--- src/rtl/timing_gen_if.sv ---
// Timing generator <-> controller bundle: start button, controller requests, beat/sub-beat outputs.
// step_i exists only when TIMING_STEP_EN is defined.
interface timing_gen_if #(
   parameter int CNT_W = 16
);
   logic             qd;
   logic             short_i;
   logic             long_i;
   logic             stop_i;
`ifdef TIMING_STEP_EN
   logic             step_i;
`endif
   logic             w1;
   logic             w2;
   logic             w3;
   logic             t1;
   logic             t2;
   logic             t3;
   logic             running;
   logic [CNT_W-1:0] wcnt;

   modport master (
`ifdef TIMING_STEP_EN
      input  step_i,
`endif
      input  qd, short_i, long_i, stop_i,
      output w1, w2, w3, t1, t2, t3, running, wcnt
   );

   modport slave (
`ifdef TIMING_STEP_EN
      output step_i,
`endif
      output qd, short_i, long_i, stop_i,
      input  w1, w2, w3, t1, t2, t3, running, wcnt
   );
endinterface

--- src/rtl/timing_gen.sv ---
// Machine-cycle timing generator: W1/W2/W3 beats of BEATS clks with t1/t2/t3 sub-beats; optional TIMING_STEP_EN adds step_i.
// Start is 3 clks after qd rises; requests only act at t3; no backpressure, outputs decode registered state only.
module timing_gen #(
   parameter int BEATS = 3,
   parameter int CNT_W = 16
) (
   input  logic          clk,
   input  logic          clr,
   timing_gen_if.master  bus
);

   localparam int BW = $clog2(BEATS);
   localparam logic [BW-1:0] LAST = BW'(BEATS - 1);

   typedef enum logic [1:0] {IDLE, RUN, HALT} state_t;
   typedef enum logic [1:0] {W_1, W_2, W_3} wsel_t;

   state_t           state, state_nxt;
   wsel_t            cur_w, w_nxt, w_after;
   logic [BW-1:0]    beat, beat_nxt;
   logic [CNT_W-1:0] wcnt, wcnt_nxt;
   logic             qd_s1, qd_s2, qd_prev;
   logic             qd_edge;
   logic             halt_req;
   logic             run;

   always_ff @(posedge clk or negedge clr) begin
      if (!clr) begin
         qd_s1   <= 1'b0;
         qd_s2   <= 1'b0;
         qd_prev <= 1'b0;
      end else begin
         qd_s1   <= bus.qd;
         qd_s2   <= qd_s1;
         qd_prev <= qd_s2;
      end
   end

   assign qd_edge = qd_s2 & ~qd_prev;

   always_ff @(posedge clk or negedge clr) begin
      if (!clr) begin
         state <= IDLE;
         cur_w <= W_1;
         beat  <= '0;
         wcnt  <= '0;
      end else begin
         state <= state_nxt;
         cur_w <= w_nxt;
         beat  <= beat_nxt;
         wcnt  <= wcnt_nxt;
      end
   end

   // While halted, cur_w holds the pending W that the next start resumes at.
   always_comb begin
      state_nxt = state;
      w_nxt     = cur_w;
      beat_nxt  = beat;
      wcnt_nxt  = wcnt;
      w_after   = W_1;
      halt_req  = 1'b0;

      case (cur_w)
         W_1:     w_after = bus.short_i ? W_1 : W_2;
         W_2:     w_after = bus.long_i  ? W_3 : W_1;
         default: w_after = W_1;
      endcase

`ifdef TIMING_STEP_EN
      halt_req = bus.stop_i | (bus.step_i & (w_after == W_1));
`else
      halt_req = bus.stop_i;
`endif

      case (state)
         IDLE, HALT: begin
            if (qd_edge) begin
               state_nxt = RUN;
               beat_nxt  = '0;
            end
         end
         RUN: begin
            if (beat == LAST) begin
               beat_nxt = '0;
               wcnt_nxt = wcnt + CNT_W'(1);
               w_nxt    = w_after;
               if (halt_req) state_nxt = HALT;
            end else begin
               beat_nxt = beat + BW'(1);
            end
         end
         default: begin
            state_nxt = IDLE;
            w_nxt     = W_1;
            beat_nxt  = '0;
         end
      endcase
   end

   assign run         = (state == RUN);
   assign bus.running = run;
   assign bus.w1      = run && (cur_w == W_1);
   assign bus.w2      = run && (cur_w == W_2);
   assign bus.w3      = run && (cur_w == W_3);
   assign bus.t1      = run && (beat == BW'(0));
   assign bus.t2      = run && (beat == BW'(1));
   assign bus.t3      = run && (beat == LAST);
   assign bus.wcnt    = wcnt;

endmodule

--- src/flat_wrapper.sv ---
// flat-port wrapper written by rule: the top's interface ports become plain ports
module timing_gen_flat 
#(
   parameter int BEATS = 3,
   parameter int CNT_W = 16
)
  (clk, clr, bus_qd, bus_short_i, bus_long_i, bus_stop_i, bus_w1, bus_w2, bus_w3, bus_t1, bus_t2, bus_t3, bus_running, bus_wcnt);
  timing_gen_if #(.CNT_W(CNT_W)) bus_i ();
  input  logic clk;
  input  logic clr;
  input wire logic [$bits(bus_i.qd)-1:0] bus_qd;
  input wire logic [$bits(bus_i.short_i)-1:0] bus_short_i;
  input wire logic [$bits(bus_i.long_i)-1:0] bus_long_i;
  input wire logic [$bits(bus_i.stop_i)-1:0] bus_stop_i;
  output wire logic [$bits(bus_i.w1)-1:0] bus_w1;
  output wire logic [$bits(bus_i.w2)-1:0] bus_w2;
  output wire logic [$bits(bus_i.w3)-1:0] bus_w3;
  output wire logic [$bits(bus_i.t1)-1:0] bus_t1;
  output wire logic [$bits(bus_i.t2)-1:0] bus_t2;
  output wire logic [$bits(bus_i.t3)-1:0] bus_t3;
  output wire logic [$bits(bus_i.running)-1:0] bus_running;
  output wire logic [$bits(bus_i.wcnt)-1:0] bus_wcnt;
  assign bus_i.qd = bus_qd;
  assign bus_i.short_i = bus_short_i;
  assign bus_i.long_i = bus_long_i;
  assign bus_i.stop_i = bus_stop_i;
  assign bus_w1 = bus_i.w1;
  assign bus_w2 = bus_i.w2;
  assign bus_w3 = bus_i.w3;
  assign bus_t1 = bus_i.t1;
  assign bus_t2 = bus_i.t2;
  assign bus_t3 = bus_i.t3;
  assign bus_running = bus_i.running;
  assign bus_wcnt = bus_i.wcnt;
  timing_gen #(.BEATS(BEATS), .CNT_W(CNT_W)) u_core (.clk(clk), .clr(clr), .bus(bus_i));
endmodule
--- config.mk ---
export PLATFORM = ihp-sg13g2
export DESIGN_NAME = timing_gen_flat
export DESIGN_NICKNAME = d
export VERILOG_FILES = /design/src/rtl/timing_gen_if.sv /design/src/rtl/timing_gen.sv /design/src/flat_wrapper.sv
export SDC_FILE = /design/constraint.sdc
export NUM_CORES = 1
export LEC_CHECK = 0
export BUFFER_PORTS_ARGS = -buffer_cell sg13g2_buf_2
export CORE_ASPECT_RATIO = 1.5
export CORE_MARGIN = 30
export CORE_UTILIZATION = 30
export DETAILED_ROUTE_END_ITERATION = 10
export SYNTH_ARGS = -nofsm -noshare
export SYNTH_HDL_FRONTEND = slang
export SYNTH_SLANG_ARGS = --single-unit
--- constraint.sdc ---
create_clock -name clk -period 1.08 [get_ports clk]
set_clock_uncertainty 0.2 [all_clocks]
set_input_delay 0.108 -clock clk [delete_from_list [all_inputs] [get_ports clk]]
set_output_delay 0.108 -clock clk [all_outputs]
set_load 0.03 [all_outputs]
# ---- After elaboration in Yosys (flattened, before gate mapping)
# Index checks and enable logic that the tools add are counted.
# W data, S select, Z words.
dict set report op_classes {
  add_sub_neg 2
  reduce_logical 13
  n_bitwise 3
  eq_ne 9
  n_mux 12
}
# cell n
set op_table {}
lappend op_table {{$add A16 B1 Y16 const B} 1}
lappend op_table {{$pmux W2 S2} 4}
lappend op_table {{$mux W2} 7}
lappend op_table {{$eq A2 B1 Y1 const B} 3}
lappend op_table {{$eq A2 B2 Y1 const B} 3}
lappend op_table {{$logic_and A1 B1 Y1} 6}
lappend op_table {{$logic_not A2 Y1} 3}
lappend op_table {{$ne A2 B2 Y1 const B} 2}
lappend op_table {{$reduce_and A2 Y1} 2}
lappend op_table {{$reduce_and A3 Y1} 1}
lappend op_table {{$add A2 B1 Y2 const B} 1}
lappend op_table {{$ne A2 B1 Y1 const B} 1}
lappend op_table {{$not A1 Y1} 2}
lappend op_table {{$reduce_or A2 Y1} 1}
lappend op_table {{$and A1 B1 Y1} 1}
lappend op_table {{$mux W1} 1}
dict set report totals {
  ff_bits 25
  word_cells 46
  output_inout_bits 23
}

# ---- Longest topological paths before layout
# Gate-level depths: netlist of the first run.
dict set report depth {
  word_depth 4
  depth_mapped 5
  depth_no_buf 4
}

# ---- Worst setup path before layout of the first run
# Ideal clock, no wire load.
dict set report synth_timing {
  path_type {register -> register}
  startpoint {reg u_core.wcnt[2], in the netlist u_core.bus.wcnt[2]}
  endpoint {reg u_core.wcnt[8], in the netlist u_core.bus.wcnt[8]}
  synth_period_minus_slack_ps 1254
  t_required_ps 754
  n_path_buf 0
  path_slack_ps -174
  arrival_time_ps 928
  path_stages_with_launch 5
  cell_sequence {dfrbpq_1 > nand3_1 > nor4_2 > nand4_1 > xnor2_1}
}
dict set report synth_via {
  elab_chain_len 1
}
# element line
set synth_lines {}
lappend synth_lines {{start, declared} timing_gen.sv:21} ;# logic [CNT_W-1:0] wcnt, wcnt_nxt;
lappend synth_lines {{start signal, assigned} timing_gen.sv:51} ;# wcnt <= wcnt_nxt;
lappend synth_lines {{$add A16 B1 Y16} timing_gen.sv:86} ;# wcnt_nxt = wcnt + CNT_W'(1);
# No other way between the ends.
# A chain may end at the register's enable or synchronous reset.

# ---- Worst setup path after layout of the first run
dict set report layout_timing {
  startpoint {reg u_core.state[1]}
  endpoint {out bus_w2}
}
dict set report layout_via {
  elab_chain_len 2
}
# element line
set layout_lines {}
lappend layout_lines {{start, declared} timing_gen.sv:18} ;# state_t state, state_nxt;
lappend layout_lines {{start signal, assigned} timing_gen.sv:48} ;# state <= state_nxt;
lappend layout_lines {{$eq A2 B1 Y1} timing_gen.sv:101} ;# assign run = (state == RUN);
lappend layout_lines {{$logic_and A1 B1 Y1} timing_gen.sv:104} ;# assign bus.w2 = run && (cur_w == W_2);
lappend layout_lines {{end, declared} flat_wrapper.sv:16} ;# output wire logic [$bits(bus_i.w2)-1:0] bus_w2;
# No other way between the ends.

==> impl_metrics.csv, run 1 <==
group,metric,value,unit
grt,antenna_found_initial,0,
setup_path,path_max_fanout,6,
routing,routed_wl,4.59,mm
pwr,ir_worst_vdd,4460,uV
status,violations,"negative setup slack",
layout,fin_nets,176,
sta,drv_fanout,0,
synth,synth_cells,95,
layout,stdcell_count,171,
pwr,p_clk_frac,0.126,
sta,fmax,834,MHz
cts,cts-buffers-inserted,5,
setup_path,worstSetupEndpointType,"primary output",
sta,fin_crit,1200,ps
layout,fin_area,2910,um^2
synth,yosys_most_used_dff,"dfrbpq_1",
grt,grt_overflow,0,
synth,netlist_area,1990,um^2
sta,fin_ws,-119,ps
place,dp_cells,149,
floorplan,die_area,20200,um^2
worst_hold_path,hold_depth,0,
sta,worst_pin_slew,185,ps
setup_path,arrival,890,ps
floorplan,rows,26,
run,max_cap_viol_count,0,
synth,ys_types,20,
setup_path,critPathLaunchType,"flip-flop",
routing,ant_nets,0,
place,place_area,2450,um^2
cts,path_clk_slew,50,ps
sta,whs,0.164,ps
sta,drv_slew,0,
sta,setup_viol,23,
routing,drtPass1Iterations,4,
grt,grt_pass1_wl,6.94,mm
synth,synth_top_area_cell,"dfrbpq_1",
pwr,cellInternalPower,2.24,mW
cts,cts_htree_levels,2,
synth,synth.ff_latch_count,25,
layout,n_antenna_cell,0,
pwr,power_frac_seq,0.507,
worst_hold_path,hp-class,"flip-flop to flip-flop",
layout,syn2layout_area_growth,46.4,%
cts,cts_tree,"done",
sta,relSlewSlack,0.926,
floorplan,boundaryPins,29,
floorplan,start_util,0.307,
grt,grt_max_degree,9,
cts,root_buffer,"buf_4",
sta,fin_crit_sh,1.11,
setup_path,critPathKind,"flip-flop to primary output",
grt,grt_pass1_vias,995,
floorplan,core,6460,um^2
cts,clockBufferDepth,2,
cts,numClockSinks,25,
sta,rsz0062_at_grt,"true",
synth,synth.area.top_cells,"dfrbpq_1 (62%), xnor2_1 (9.5%), nand2_1 (3.3%), nand3_1 (3.2%), nand4_1 (2.7%)",
floorplan,die-height,160,um
synth,avgSynthCellArea,20.9,um^2
cts,clkLatencyLatePin,200,ps
setup_path,crit_required,770,ps
floorplan,tap_cells,0,
routing,routed_via_density,5.65,
place,port_buffers,28,
layout,drive_gt1_frac,0.427,
grt,grt_util_all_layers,0.0318,
pwr,p_switching,0.847,mW
status,outcome,"finished with violations",
sta,hold_viol_final,0,
pwr,combPwrFrac,0.367,
routing,vias,966,
pwr,power_leakage,246,nW
place,dp_hpwl,3.37,mm
synth,ys_seq_area_frac,0.616,
place,place_congestion,0.552,
synth,ys_warn_count,1,
floorplan,die_x,126,um
setup_path,rr_worst_depth,6,
layout,final_util,0.450,
synth,synth_top_area_frac,0.616,
pwr,switching_share,0.274,
routing,routedWlPerCell,26.8,um
synth,syn_nets,101,
routing,drc,0,
pwr,cellPowerDensity,1060,nW/um^2
routing,drt_iter0_markers,71,
placed cells by master (no fill, tap or decap):
| master | Yosys | layout |
|---|---|---|
| buf_2 | 0 | 33 |
| buf_1 | 0 | 20 |
| dfrbpq_1 | 25 | 17 |
| xnor2_1 | 13 | 13 |
| buf_8 | 1 | 11 |
| dfrbpq_2 | 0 | 8 |
| nand3_1 | 7 | 7 |
| nor3_2 | 1 | 6 |
| inv_1 | 4 | 6 |
| and2_1 | 5 | 5 |
| nand2_1 | 9 | 5 |
| nand4_1 | 5 | 5 |
| buf_4 | 0 | 5 |
| dlygate4sd3_1 | 0 | 5 |
| o21ai_1 | 4 | 4 |
| nand2_2 | 0 | 4 |
| xor2_1 | 3 | 3 |
| nand2b_2 | 2 | 2 |
| nor2_2 | 1 | 2 |
| and3_1 | 2 | 2 |
| a21o_1 | 2 | 2 |
| a22oi_1 | 2 | 2 |
| inv_2 | 0 | 1 |
| nand2b_1 | 1 | 1 |
| nor2_1 | 2 | 1 |
| nor4_2 | 1 | 1 |
area by class of cell:
cell class / count / area (um^2)
flip-flops and latches: 25 / 1240
fillers: 376 / 3550
repair buffers: 69 / 786
multi-input cells: 65 / 771
inverters: 4 / 23.6
clock inverters: 3 / 16.3
clock buffers: 5 / 72.6
critical path, stage by stage (launching register included):
cell	delay, ps
dfrbpq_2	190
nand2b_2	120
buf_8	90
buf_8	70
nor3_2	110
buf_8	120
flip-flops by register name (all words and copies together), names as in the netlist:
name	flops
u_core.state	2
u_core.qd_prev	1
u_core.qd_s1	1
u_core.qd_s2	1
u_core.bus.wcnt	16
u_core.beat	2
u_core.cur_w	2
synth_stat cells (3+ instances only):
cell / n
and2_1: 5
xnor2_1: 13
o21ai_1: 4
nor3_1: 5
nand4_1: 5
dfrbpq_1: 25
nand3_1: 7
xor2_1: 3
nand2_1: 9
inv_1: 4
routing by layer:
metal / GRT usage / vias up / wire [um]
Metal1: - / 497 / -
Metal2: 0.0824 / 441 / 2520
Metal3: 0.0479 / 28 / 1920
Metal4: 0 / 0 / 151
Metal5: 0 / - / 0
power groups by stage:
stage | clock network [mW] | registers (mW) | logic, mW
after floorplan | 0 | 1.66 | 0.383
after global placement | 0 | 1.57 | 0.746
after detailed placement | 0 | 1.58 | 0.758
after CTS | 0.393 | 1.56 | 1.02
after global routing | 0.431 | 1.58 | 1.20
final | 0.388 | 1.57 | 1.13
logic make-up after synthesis:
logic type / count (synthesis) / share of synthesized area
AO/OA/AOI/OAI: 8 / 0.0420
XOR/XNOR: 16 / 0.117
AND/OR/NAND/NOR: 41 / 0.202
flip-flops: 25 / 0.616
buffers and inverters: 5 / 0.0228
metrics by stage:
| stage | setup TNS, ps | power, mW | worst slack [ps] |
|---|---|---|---|
| floorplan | -944 | 2.04 | -102 |
| global placement | -27.9 | 2.31 | -20.4 |
| detailed placement | -318 | 2.33 | -86.1 |
| CTS | -1280 | 2.98 | -112 |
| global route | -2490 | 3.22 | -162 |
| finish | -1350 | 3.09 | -119 |
worst paths after layout:
path	startpoint	end	slack (ps)
min in group asynchronous	clr	u_core.state[0]	330
worst max-delay path	u_core.state[1]	bus_w2	-120
worst max register to register	u_core.state[1]	u_core.bus.wcnt[12]	-100
max in group asynchronous	clr	u_core.bus.wcnt[15]	140
worst min-delay path	u_core.qd_s1	u_core.qd_s2	0.2
worst min register to register	u_core.qd_s1	u_core.qd_s2	0.2
repair_timing:
item	4_1_cts	5_1_grt
pin swaps	7	9
setup buffers	6	3
hold endpoints to repair	10	0
setup endpoints to repair	19	25
hold buffers	5	0
resized for setup	22	18
No activity file was read; power rests on OpenSTA's default activity.
==> run 2, diff against run 1 <==
==> constraint.sdc (replaced) <==
create_clock -name clk -period 1.5 [get_ports clk]
set_clock_uncertainty 0.2 [all_clocks]
set_input_delay 0.15 -clock clk [delete_from_list [all_inputs] [get_ports clk]]
set_output_delay 0.15 -clock clk [all_outputs]
set_load 0.03 [all_outputs]
==> run 2 against run 1 <==
  * The flow finishes with violations (negative hold slack)
  * Non-clock buffer count down 32
  * Die area unchanged
  * Clock-buffer cell count did not move
  * Critical path type unchanged
==> impl_metrics.csv, run 2 (synthesized netlist as in run 1, its figures left out) <==
group,metric,value,unit
status,outcome,"finished with violations",
status,violations,"negative hold slack",
cts,cts-buffers-inserted,5,
cts,post-cts-setup-buffers,0,
sta,fin_crit,1390,ps
setup_path,crit_path_cell_trace,"nand2b_2 > buf_1 > inv_1 > and3_1 > buf_2",
grt,grt_pass1_vias,861,
sta,whs,-0.162,ps
routing,wl_metal3,1.60,mm
grt,grt_util_all_layers,0.0276,
layout,stdcell_count,139,
setup_path,crit_required,1150,ps
floorplan,rows,26,
place,dp_cells,127,
cts,cts_htree_levels,2,
place,port_buffers,28,
sta,fin_setup_tns,0,ps
cts,postCtsResizedCells,0,
grt,metal2_usage,0.0738,
pwr,power_leakage,264,nW
sta,drv_slew,0,
sta,fmax,721,MHz
floorplan,core,6460,um^2
setup_path,path_max_fanout,7,
routing,drt_iter0_markers,31,
sta,setup_viol,0,
floorplan,die_area,20200,um^2
routing,routed_via_density,5.91,
setup_path,critPathKind,"flip-flop to primary output",
layout,regMostFlops,"u_core.bus.wcnt",
pwr,ir_worst_vdd,2710,uV
cts,numClockSinks,25,
layout,drive_gt1_frac,0.273,
setup_path,cp_top_family,"buffers and inverters",
pwr,cellPowerDensity,771,nW/um^2
layout,largest_reg_flops,16,
layout,n_antenna_cell,0,
layout,fin_nets,144,
floorplan,boundaryPins,29,
cts,clkLatencyLatePin,190,ps
sta,relSlewSlack,0.905,
floorplan,tap_cells,0,
cts,path_clk_slew,50,ps
sta,rsz0062_at_grt,"false",
grt,grt_overflow,0,
setup_path,slowest_delay,210,ps
sta,hold_viol_final,1,
routing,metal4_length,41,um
routing,wl_metal2,2.28,mm
sta,worst_pin_slew,239,ps
grt,grt.busiest_layer,"Metal2",
setup_path,cp_num_buf_inv,3,
setup_path,critPathLaunchType,"flip-flop",
routing,vias,821,
sta,fin_crit_sh,0.924,
setup_path,cpMaxStageDelayCell,"dfrbpq_1",
floorplan,die_x,126,um
routing,ant_nets,0,
setup_path,worstSetupEndpointType,"primary output",
cts,root_buffer,"buf_4",
floorplan,start_util,0.307,
grt,grt_max_degree,9,
layout,final_common_cell,"buf_2",
routing,drc,0,
grt,grt_util_metal3,0.0400,
floorplan,die-height,160,um
layout,final_util,0.373,
place,dp_hpwl,3.16,mm
grt,metal4_usage,0,
routing,routed_wl,3.92,mm
routing,routedWlPerCell,28.2,um
place,place_congestion,0.530,
grt,antenna_found_initial,0,
routing,drtPass1Iterations,4,
layout,fill_cells,412,
setup_path,arrival,1040,ps
run,max_cap_viol_count,0,
cts,cts_tree,"done",
cts,clockBufferDepth,2,
layout,syn2layout_area_growth,21.2,%
layout,final_cell_mix,"buf_2 (28), dfrbpq_1 (25), xnor2_1 (13)",
grt,grt_pass1_wl,6.05,mm
sta,drv_fanout,0,
worst_hold_path,hp-class,"flip-flop to flip-flop",
run 2: per-stage QoR:
step	setup slack (ps)	instance area [um^2]	power, mW
floorplan	246	1990	1.45
global placement	233	2250	1.58
detailed placement	188	2250	1.60
CTS	105	2410	1.88
global route	35.8	2410	1.94
finish	114	2410	1.86
run 2: worst paths after layout:
kind / depth (start not counted) / slack (ps) / endpoint / start
hold reg to reg: 0 / -0.2 / u_core.qd_s2 / u_core.qd_s1
max in group asynchronous: 3 / 440 / u_core.bus.wcnt[1] / clr
setup reg to reg: 5 / 140 / u_core.bus.wcnt[12] / u_core.beat[0]
min in group asynchronous: 2 / 350 / u_core.qd_prev / clr
setup / recovery: 5 / 110 / bus_w3 / u_core.state[1]
hold / removal: 0 / -0.2 / u_core.qd_s2 / u_core.qd_s1
run 2: routing by layer:
layer / vias up / part of all wire
Metal2: 376 / 0.58
Metal5: - / 0
Metal1: 435 / -
Metal4: 0 / 0.010
Metal3: 10 / 0.41
run 2: worst register-to-register path: cells and delay by family (launching register included):
family,cells,stage delay [ps]
and+or+nand+nor,3,500
DFF,1,200
buffers and inverters,1,200
xor gates and xnor gates,1,140
run 2: final cells by class:
class                   count  area (um^2)  area share
multi-input cells          65          717       0.298
clock inverters             3         16.3     0.00678
repair buffers             37          356       0.148
flip-flops and latches     25         1220       0.509
clock buffers               5         72.6      0.0301
inverters                   4         21.8     0.00904
run 2: report_power, final:
part / internal, mW / total, mW / switching [mW]
Clock: 0.129 / 0.269 / 0.140
Combinational: 0.166 / 0.449 / 0.283
Sequential: 1.06 / 1.14 / 0.0787
run 2: timing repair:
action | CTS | global route
hold buffers | 4 | 0
setup endpoints to repair | 0 | 0
endpoints found under the hold margin | 7 | 0
==> run 3, diff against run 2 <==
--- a/config.mk
+++ b/config.mk
@@ -10,6 +10,8 @@
 export CORE_MARGIN = 30
 export CORE_UTILIZATION = 30
 export DETAILED_ROUTE_END_ITERATION = 10
+export MAX_ROUTING_LAYER = Metal4
+export PLACE_DENSITY = 0.6
 export SYNTH_ARGS = -nofsm -noshare
 export SYNTH_HDL_FRONTEND = slang
 export SYNTH_SLANG_ARGS = --single-unit
==> constraint.sdc (replaced) <==
create_clock -name clk -period 1.6 [get_ports clk]
set_clock_uncertainty 0.2 [all_clocks]
set_input_delay 0.16 -clock clk [delete_from_list [all_inputs] [get_ports clk]]
set_output_delay 0.16 -clock clk [all_outputs]
set_load 0.03 [all_outputs]
==> run 3 against run 2 <==
  * Combinational power decreased by 8.0%
  * Clock power down 6%
  * Die area did not move
  * The run still ends with negative hold slack unresolved
  * Utilization is the same
  * Via count down 6.7%
  * Critical path depth did not move
  * Sequential cell count stayed put
  * Power fell by 6.7%
  * Final area unchanged
  * Highest routed layer unchanged
  * Cell count is the same
  * Register-to-register slack gained 170 ps
  * Clock-buffer cell count stayed put
==> impl_metrics.csv, run 3 (synthesized netlist as in run 1, its figures left out) <==
group,metric,value,unit
place,place_congestion,0.630,
routing,routed_via_density,5.51,
routing,drtPass1Iterations,3,
setup_path,worstSetupEndpointType,"primary output",
sta,fin_crit_sh,0.875,
setup_path,arrival,1040,ps
pwr,cellPowerDensity,719,nW/um^2
floorplan,tap_cells,0,
cts,numClockSinks,25,
sta,rsz0062_at_grt,"false",
status,violations,"negative hold slack",
routing,routed_wl,3.63,mm
cts,path_clk_slew,50,ps
cts,root_buffer,"buf_4",
layout,seqCellArea,1220,um^2
layout,n_antenna_cell,0,
worst_hold_path,hp-class,"flip-flop to flip-flop",
floorplan,die-height,160,um
layout,multi_input_area,717,um^2
cts,cts-buffers-inserted,5,
cts,clockBufferDepth,2,
cts,cts_htree_levels,2,
grt,grt_overflow,0,
layout,fin_nets,144,
sta,drv_slew,0,
routing,vias,766,
layout,drive_gt1_frac,0.273,
sta,fin_crit,1400,ps
grt,grt_pass1_vias,799,
sta,drv_fanout,0,
floorplan,die_area,20200,um^2
grt,antenna_found_initial,0,
setup_path,crit_path_cell_trace,"nand2b_2 > buf_1 > inv_1 > and3_1 > buf_2",
routing,drt_iter0_markers,17,
floorplan,boundaryPins,29,
sta,fin_setup_tns,0,ps
sta,fmax,714,MHz
sta,whs,-0.305,ps
sta,relSlewSlack,0.910,
floorplan,die_x,126,um
layout,fin_area,2410,um^2
floorplan,core,6460,um^2
layout,final_cell_mix,"buf_2 (28), dfrbpq_1 (25), xnor2_1 (13)",
setup_path,critPathLaunchType,"flip-flop",
routing,ant_nets,0,
setup_path,crit_required,1240,ps
cts,cts_tree,"done",
layout,fill_cells,413,
cts,clkLatencyLatePin,190,ps
floorplan,rows,26,
place,port_buffers,28,
grt,grt_pass1_wl,5.45,mm
setup_path,cp_top_family,"buffers and inverters",
layout,final_common_cell,"buf_2",
grt,grt_util_all_layers,0.0360,
pwr,ir_worst_vdd,4710,uV
layout,final_util,0.373,
grt,grt_max_degree,9,
setup_path,cp_num_buf_inv,3,
setup_path,path_max_fanout,7,
sta,fin_ws,200,ps
sta,setup_viol,0,
sta,hold_viol_final,1,
place,place_area,2250,um^2
place,pre_cts_ws,318,ps
layout,largest_reg_flops,16,
layout,syn2layout_area_growth,21.2,%
routing,routedWlPerCell,26.1,um
layout,regMostFlops,"u_core.bus.wcnt",
setup_path,cpMaxStageDelayCell,"dfrbpq_1",
sta,worst_pin_slew,226,ps
setup_path,critPathKind,"flip-flop to primary output",
place,dp_hpwl,2.92,mm
setup_path,slowest_delay,210,ps
routing,drc,0,
pwr,power_leakage,265,nW
cts,post-cts-setup-buffers,0,
status,outcome,"finished with violations",
run,max_cap_viol_count,0,
floorplan,start_util,0.307,
[run 3: cell counts in the layout (fill, tap and decap cells not counted)]
Identical to the previous run, type by type.
[run 3: area by class of cell]
cell class,count,share of cell area
Inverter,4,0.00904
Sequential cell,25,0.509
Clock buffer,5,0.0301
Multi-Input combinational cell,65,0.298
Timing Repair Buffer,37,0.148
Clock inverter,3,0.00678
[run 3: layer usage]
metal / global-route usage / up-vias / wire length (um)
Metal3: 0.0382 / 4 / 1500
Metal4: 0 / 0 / 13
Metal5: - / - / 0
Metal2: 0.0693 / 330 / 2120
Metal1: - / 432 / -
[run 3: through the flow]
step	cells	total power, mW
after floorplan	95	1.36
after detailed placement	127	1.50
final	139	1.73
after CTS	139	1.76
after global placement	127	1.49
after global routing	139	1.82
[run 3: path summary, 6_finish.rpt]
kind                            startpoint             endpoint  slack, ps  cells after the start
max                        u_core.state[1]               bus_w3        200                      5
min                           u_core.qd_s1         u_core.qd_s2       -0.3                      0
max reg2reg                 u_core.beat[1]  u_core.bus.wcnt[12]        310                      5
min reg2reg                   u_core.qd_s1         u_core.qd_s2       -0.3                      0
max in group asynchronous              clr         u_core.qd_s2        550                      3
min in group asynchronous              clr         u_core.qd_s1        360                      2
[run 3: worst reg2reg max path, stage delays in order (launching register included)]
cell and delay (ps):
dfrbpq_1 230, nand2b_2 130, nor3_2 140, buf_1 190
nand4_1 170, xnor2_1 120
[run 3: power by group]
group	switching, mW	total, mW	internal [mW]
sequential	0.0724	1.07	0.993
combinational	0.257	0.413	0.156
clock	0.132	0.253	0.121
[run 3: timing repair]
item / 4_1_cts / 5_1_grt
hold buffers: 4 / 0
endpoints found under the hold margin: 4 / 0
resized for setup: 0 / 0
